`src/rtl/instr_fetch.sv`:
```
// rtl/instr_fetch.sv - instruction fetch stage: PC, imem req/ack handshake, IR hold for decode
// Redirects are taken at once; a fetch already on the bus is finished in DROP and its data thrown away.
module instr_fetch #(
  parameter logic [31:0] RESET_PC = 32'h0000_0000,
  parameter logic [31:0] PC_STEP  = 32'd1
) (
  input  logic        clk,
  input  logic        rst_n,
  input  logic        fetch_en,
  output logic        imem_req,
  output logic [31:0] imem_addr,
  input  logic        imem_ack,
  input  logic [31:0] imem_rdata,
  output logic [31:0] ir,
  output logic [31:0] ir_pc,
  output logic        ir_valid,
  input  logic        dec_ready,
  input  logic        redirect_valid,
  input  logic [31:0] redirect_pc
);

  typedef enum logic [1:0] {IDLE, FETCH, HOLD, DROP} state_t;

  state_t      state_q;
  logic [31:0] pc_q;
  logic [31:0] addr_q;
  logic [31:0] ir_q;
  logic [31:0] ir_pc_q;
  logic        ir_valid_q;

  always_ff @(posedge clk or negedge rst_n) begin
    if (!rst_n) begin
      state_q    <= IDLE;
      pc_q       <= RESET_PC;
      addr_q     <= RESET_PC;
      ir_q       <= 32'h0;
      ir_pc_q    <= 32'h0;
      ir_valid_q <= 1'b0;
    end else if (redirect_valid) begin
      pc_q       <= redirect_pc;
      ir_valid_q <= 1'b0;
      case (state_q)
        IDLE, HOLD: begin
          if (fetch_en) begin
            state_q <= FETCH;
            addr_q  <= redirect_pc;
          end else begin
            state_q <= IDLE;
          end
        end
        // A request on the bus must complete on its original address.
        FETCH, DROP: begin
          if (imem_ack) begin
            state_q <= FETCH;
            addr_q  <= redirect_pc;
          end else begin
            state_q <= DROP;
          end
        end
        default: state_q <= IDLE;
      endcase
    end else begin
      case (state_q)
        IDLE: begin
          if (fetch_en) begin
            state_q <= FETCH;
            addr_q  <= pc_q;
          end
        end
        FETCH: begin
          if (imem_ack) begin
            ir_q       <= imem_rdata;
            ir_pc_q    <= addr_q;
            ir_valid_q <= 1'b1;
            pc_q       <= pc_q + PC_STEP;
            state_q    <= HOLD;
          end
        end
        HOLD: begin
          if (dec_ready) begin
            ir_valid_q <= 1'b0;
            if (fetch_en) begin
              state_q <= FETCH;
              addr_q  <= pc_q;
            end else begin
              state_q <= IDLE;
            end
          end
        end
        DROP: begin
          if (imem_ack) begin
            if (fetch_en) begin
              state_q <= FETCH;
              addr_q  <= pc_q;
            end else begin
              state_q <= IDLE;
            end
          end
        end
        default: state_q <= IDLE;
      endcase
    end
  end

  assign imem_req  = (state_q == FETCH) || (state_q == DROP);
  assign imem_addr = addr_q;
  assign ir        = ir_q;
  assign ir_pc     = ir_pc_q;
  assign ir_valid  = ir_valid_q;

endmodule

```
`config.mk`:
```
export PLATFORM = asap7
export DESIGN_NAME = instr_fetch
export DESIGN_NICKNAME = d
export VERILOG_FILES = /design/src/rtl/instr_fetch.sv
export SDC_FILE = /design/constraint.sdc
export NUM_CORES = 1
export LEC_CHECK = 0
export ABC_AREA = 0
export BUFFER_PORTS_ARGS = -buffer_cell BUFx3_ASAP7_75t_R
export CAP_MARGIN = 0
export CORE_MARGIN = 0.5
export CORE_UTILIZATION = 25
export CORNER = TC
export CTS_BUF_LIST = BUFx2_ASAP7_75t_R BUFx4_ASAP7_75t_R BUFx8_ASAP7_75t_R
export CTS_CLUSTER_DIAMETER = 8
export CTS_CLUSTER_SIZE = 16
export DETAILED_ROUTE_END_ITERATION = 10
export GPL_TIMING_DRIVEN = 0
export HOLD_SLACK_MARGIN = 12.0
export PLACE_DENSITY = 0.45
export SLEW_MARGIN = 0
export SYNTH_ARGS = -nofsm -noshare
export SYNTH_HDL_FRONTEND = slang
export SYNTH_SLANG_ARGS = --single-unit
```
`constraint.sdc`:
```
# times in ps, capacitances in fF
create_clock -name clk -period 350 [get_ports clk]
set_clock_uncertainty 15 [all_clocks]
set_input_delay 70 -clock clk [delete_from_list [all_inputs] [get_ports clk]]
set_output_delay 70 -clock clk [all_outputs]
set_load 1 [all_outputs]
```
==> results of run 1 <==
==> area by class of cell <==
cell class	instances	area (sq um)
well taps	148	4.32
tie cells	131	5.73
flip-flops and latches	131	49.7
multi-input cells	440	42.8
fillers	2116	262
repair buffers	269	22.9
plain buffers	47	3.47
clock buffers	21	3.50
inverters	132	5.79
clock inverters	11	0.948
==> per-layer routing <==
layer | GRT usage (%) | vias to the layer above
M1 | - | 3146
M2 | 19.4 | 4746
M3 | 14.8 | 429
M4 | 2.31 | 111
M5 | 1.99 | 0
M6 | 0 | 0
M7 | 0 | -
==> power by group through the flow <==
stage	clock, mW	combinational, mW	sequential, mW
final	0.393	0.763	0.725
after global routing	0.417	0.809	0.736
after CTS	0.405	0.767	0.727
after detailed placement	0	0.745	0.737
after global placement	0	0.742	0.738
after floorplan	0	0.463	0.723
==> cell families (layout without fill, tap and decap cells) <==
logic type             after synthesis  count (layout)
XOR/XNOR                            10              10
AO/OA/AOI/OAI                      212             212
buffers and inverters              179             480
other                                1             131
flip-flops                         131             131
AND/OR/NAND/NOR                    218             218
==> sequential cells by signal, summed over array words and instances, names as in the netlist <==
register   count
imem_addr     32
ir            32
ir_pc         32
pc_q          32
state_q        2
ir_valid       1
==> metrics by stage <==
step / std cells / TNS [ps]
2_1_floorplan: 881 / 0
3_3_place_gp: 1195 / 0
3_5_place_dp: 1197 / 0
4_1_cts: 1321 / 0
5_1_grt: 1330 / -2.06
6_report: 1330 / 0
==> layout by cell type (no fill, tap or decap), types with 4 or more instances in the layout <==
cell / synthesis / final
OA211x2: 7 / 7
OAI21x1: 9 / 9
BUFx3: 3 / 174
DFFASRHQNx1: 131 / 131
BUFx8: 0 / 19
OR4x1: 24 / 24
INVx4: 0 / 5
NAND2x1: 73 / 73
TIEHIx1: 1 / 131
AND2x2: 47 / 47
NOR2x1: 22 / 22
BUFx2: 44 / 140
OR5x1: 10 / 10
AO32x1: 6 / 6
OR2x2: 12 / 12
INVx1: 131 / 131
AND3x1: 5 / 5
OA21x2: 96 / 96
OR3x1: 21 / 21
XNOR2x2: 10 / 10
AO21x1: 79 / 79
AO22x1: 4 / 4
==> final timing paths <==
| check | start | endpoint | slack [ps] |
|---|---|---|---|
| max | pc_q[0] | pc_q[31] | 5 |
| min | redirect_pc[24] | pc_q[24] | 19 |
| max reg2reg | pc_q[0] | pc_q[31] | 5 |
| min reg2reg | imem_addr[4] | imem_addr[4] | 55 |
| max in group asynchronous | rst_n | ir[16] | 203 |
| min in group asynchronous | rst_n | pc_q[22] | 23 |
==> worst max-delay path: cells and delay by family (launching register included) <==
family | cells | cell delay [ps]
simple gates | 5 | 176
flops | 1 | 80
buf+inv | 2 | 53
==> repair_timing <==
| action | CTS | global route |
|---|---|---|
| setup endpoints to repair | 0 | 10 |
| hold buffers | 92 | 3 |
| hold endpoints to repair | 95 | 3 |
| setup buffers | 0 | 6 |
==> impl_metrics.json, run 1 <==
{
  "die_w_um": 21.2,
  "vias": 8432,
  "grt_max_degree": 52,
  "path_clk_slew_ps": 17,
  "max_freq_ghz": 2.90,
  "drc": 0,
  "cts_root_buffer": "BUFx4",
  "antenna_cells": 0,
  "synthFlopType": "DFFASRHQNx1",
  "fin_util_pct": 34.6,
  "wl_m2_um": 1280,
  "clk_latency_ps": 80,
  "path_cells": "OR5x1 -> BUFx3 -> OR5x1 -> BUFx3 -> NOR2x1 -> AND5x1 -> OR3x2",
  "drive_gt1_share_pct": 44.3,
  "async_flop_share_pct": 100,
  "netlist_top_cells_count": "131 x DFFASRHQNx1, 131 x INVx1, 96 x OA21x2",
  "hold_viol_final": 0,
  "fin_nets": 1239,
  "slew_viol_final": 0,
  "avgSynthCellArea_sq_um": 0.135,
  "dr_wl_m4_um": 189,
  "dp_slack_ps": 5.65,
  "fin_crit_sh_pct": 98.6,
  "critPathKind": "register to register",
  "power.internal_mw": 1.28,
  "synth.top_cell.area_share_pct": 48.8,
  "startpoint_type": "register",
  "dpl_cell_area_sq_um": 127,
  "finalPower_mw": 1.88,
  "powerDensity_mw_per_mm2": 13500,
  "dp_hpwl_um": 2060,
  "slew_headroom_pct": 69.3,
  "hp-class": "primary input to register",
  "power_frac_clock_pct": 20.9,
  "yosys.area.top_type": "DFFASRHQNx1",
  "gp_congestion": 0.562,
  "whs_ps": 19.2,
  "first_pass_iters": 4,
  "viasPerCell": 6.34,
  "yosys_register_bits": 131,
  "portBuffers": 166,
  "power.switching_mw": 0.602,
  "drt_iter0_markers": 159,
  "yosys.area_share.adder_pct": 0,
  "io-pin-count": 168,
  "setup_ws_ps": 4.95,
  "ys_warn_count": 1,
  "highest_layer": "M5",
  "cts_max_path_buffers": 2,
  "synthSimpleGateAreaFrac_pct": 19.5,
  "cts-resized-gates": 0,
  "initial_core_util_pct": 25.4,
  "stdcell_area_sq_um": 139,
  "cp.required_ps": 395,
  "irDropWorstVdd_mv": 3.33,
  "synth-xor-area-share_pct": 1.58,
  "critPathArrivalTime_ps": 390,
  "grt_remaining_overflow": 0,
  "cts_tree": "done",
  "ant_nets": 0,
  "r2r_cells": 7,
  "synthTopCellsByArea": "DFFASRHQNx1 49%, OA21x2 9.6%, AO21x1 6.8%, NAND2x1 6.3%, INVx1 5.6%",
  "crit_path_max_incr_delay_ps": 80,
  "coreArea_sq_um": 401,
  "p_sw_share_pct": 32.0,
  "cts.htree.levels": 4,
  "rsz0062_at_grt": "yes",
  "syn-instance-count": 751,
  "synth_compound_area_share_pct": 21.0,
  "track_usage_pct": 7.83,
  "grt_pass1_wl_um": 4340,
  "critPathCaptureType": "register",
  "cts_buffers": 17,
  "finalCriticalPeriod_ps": 345,
  "ys_types": 30,
  "worstMarginPinSlew_ps": 98.2,
  "area_delta_synth_final_pct": 36.7,
  "drv_cap": 0,
  "num_rows": 74,
  "outcome": "complete, no violations",
  "slowest_stage": "DFFASRHQNx1",
  "wl_um": 2880,
  "hold_path_depth": 3,
  "cp_max_fo": 8,
  "die-area_sq_um": 448,
  "yosysSeqAreaShare_pct": 48.8,
  "cts.sinks": 131,
  "wl_m3_um": 1330,
  "syn_area_sq_um": 102,
  "die_y_um": 21.2,
  "routedWlPerCell_um": 2.17,
  "leakagePower_nw": 99.5,
  "first_global_vias": 7702,
  "combPwrFrac_pct": 40.6,
  "synth_comb_area_leader": "compound AO/OA/AOI/OAI gates",
  "seq_power_share_pct": 38.5,
  "setup_viol": 0
}
(Power assumes the default switching activity.)
==> run 2: changes to the inputs <==
CORE_MARGIN = 1   (was 0.5)
PLACE_DENSITY = default   (was 0.45)
PLACE_DENSITY_LB_ADDON = 0.12   (was default)
clock period = 370 ps   (was 350 ps; I/O delays follow)
==> run 2 against run 1 <==
Design area down 0.47%. Clock-buffer cell count increased by 2. Utilization is 0.26 points lower. Highest routed layer unchanged. Via count decreased by 0.87%. Die area up 9.7%. Worst hold slack worse by 0.32 ps.
==> impl_metrics.json, run 2 (synthesis gave the netlist of run 1 again) <==
{
  "gp_congestion": 0.564,
  "power.internal_mw": 1.21,
  "power_frac_clock_pct": 20.8,
  "first_global_vias": 7850,
  "antenna_cells": 0,
  "cts_root_buffer": "BUFx4",
  "powerDensity_mw_per_mm2": 12800,
  "critPathKind": "register to register",
  "setup_viol": 0,
  "cp_max_fo": 8,
  "cts_setup_buffers": 0,
  "first_pass_iters": 4,
  "wl_um": 3060,
  "hold_path_depth": 3,
  "rsz0062_at_grt": "no",
  "regToRegSetupSlack_ps": 22,
  "outcome": "complete, no violations",
  "r2r_end": "pc_q[31]",
  "drv_cap": 0,
  "leakagePower_nw": 98.6,
  "cts.htree.levels": 4,
  "die_w_um": 22.2,
  "die-area_sq_um": 492,
  "num_rows": 74,
  "slew_headroom_pct": 63.3,
  "cts_buffers": 17,
  "clk_latency_ps": 82,
  "drt_iter0_markers": 133,
  "worstMarginPinSlew_ps": 117,
  "area_delta_synth_final_pct": 36.0,
  "path_clk_slew_ps": 16,
  "routedWlPerCell_um": 2.31,
  "crit_start": "pc_q[0]",
  "startpoint_type": "register",
  "dp_hpwl_um": 2250,
  "grt_remaining_overflow": 0,
  "cp-endpoint": "pc_q[31]",
  "regToRegStartpoint": "pc_q[0]",
  "seq_power_share_pct": 38.7,
  "critPathCaptureType": "register",
  "track_usage_pct": 7.64,
  "fin_util_pct": 34.4,
  "grt_max_degree": 50,
  "portBuffers": 166,
  "slew_viol_final": 0,
  "finalCriticalPeriod_ps": 348,
  "critPathArrivalTime_ps": 400,
  "hold_viol_final": 0,
  "ant_nets": 0,
  "coreArea_sq_um": 402,
  "cts_max_path_buffers": 2,
  "fin_crit_sh_pct": 94.0,
  "p_sw_share_pct": 31.6,
  "drc": 0,
  "irDropWorstVdd_mv": 2.52,
  "cts-resized-gates": 0,
  "combPwrFrac_pct": 40.5,
  "final_common_cell": "BUFx3",
  "fin_nets": 1232,
  "setup_ws_ps": 22.0,
  "cp.required_ps": 422,
  "vias": 8359,
  "dp_slack_ps": 19.3,
  "tns_ps": 0,
  "cts_tree": "done",
  "viasPerCell": 6.32,
  "layout.cells.most_common_list": "168 x BUFx3, 140 x BUFx2, 131 x INVx1, 131 x DFFASRHQNx1, 131 x TIEHIx1",
  "die_y_um": 22.2,
  "max_freq_ghz": 2.87,
  "io-pin-count": 168,
  "hp-class": "primary input to register",
  "r2r_cells": 7,
  "grt_pass1_wl_um": 4500,
  "initial_core_util_pct": 25.3,
  "power.switching_mw": 0.562,
  "drive_gt1_share_pct": 44.0,
  "cts.sinks": 131
}
-- run 2: cell types whose count changed in the layout (fill, tap and decap cells not counted), sizes merged --
cell | before | now
BUF | 337 | 332
INV | 143 | 141
-- run 2: layout make-up --
type                    instances  area (sq um)
inverters                     132          5.79
multi-input cells             440          42.8
tie cells                     131          5.73
repair buffers                262          22.3
plain buffers                  47          3.47
fillers                      2107           264
clock inverters                 9         0.642
well taps                     148          4.32
flip-flops and latches        131          49.7
clock buffers                  23          3.75
-- run 2: power groups by stage --
stage | Sequential (mW) | Clock (mW) | Combinational [mW]
after floorplan | 0.684 | 0 | 0.438
after global placement | 0.698 | 0 | 0.707
after CTS | 0.688 | 0.379 | 0.732
final | 0.687 | 0.368 | 0.720
after detailed placement | 0.697 | 0 | 0.712
after global routing | 0.697 | 0.392 | 0.766
-- run 2: what timing repair did --
action	CTS	global route
setup endpoints to repair	0	0
hold buffers	90	4
hold endpoints to repair	92	4
-- run 2: worst max-delay path: stages (launching register included) --
cell and delay (ps):
DFFASRHQNx1 84, OR5x1 49, BUFx3 27, OR5x1 46, BUFx3 26, NOR2x1 21, AND5x1 44, OR3x2 18
-- run 2: how the worst min path moves through the flow --
stage                     from             to  slack [ps]
2_1_floorplan            rst_n   imem_addr[0]          38
3_3_place_gp     imem_addr[16]  imem_addr[16]          56
3_5_place_dp      imem_addr[5]   imem_addr[5]          55
4_1_cts        redirect_pc[28]       pc_q[28]          13
5_1_grt        redirect_pc[29]       pc_q[29]          14
6_report       redirect_pc[24]       pc_q[24]          19
-- run 2: routing by layer --
| layer | part of all wire [%] | vias up | track usage (%) | wire length [um] |
|---|---|---|---|---|
| M6 | 0 | 0 | 0 | 0 |
| M7 | 0 | - | 0 | 0 |
| M5 | 5.0 | 0 | 3.08 | 154 |
| M3 | 45 | 420 | 14.3 | 1380 |
| M1 | - | 3132 | - | - |
| M4 | 7.9 | 121 | 2.66 | 243 |
| M2 | 42 | 4686 | 17.6 | 1280 |
-- run 2: per-stage QoR --
stage               area [sq um]  power (mW)  hold slack, ps  cells
finish                       138        1.78            18.8   1323
global route                 138        1.85            13.8   1323
CTS                          138        1.80            12.7   1319
detailed placement           127        1.41            55.1   1197
global placement             126        1.41            55.7   1195
floorplan                    107        1.12            37.8    881
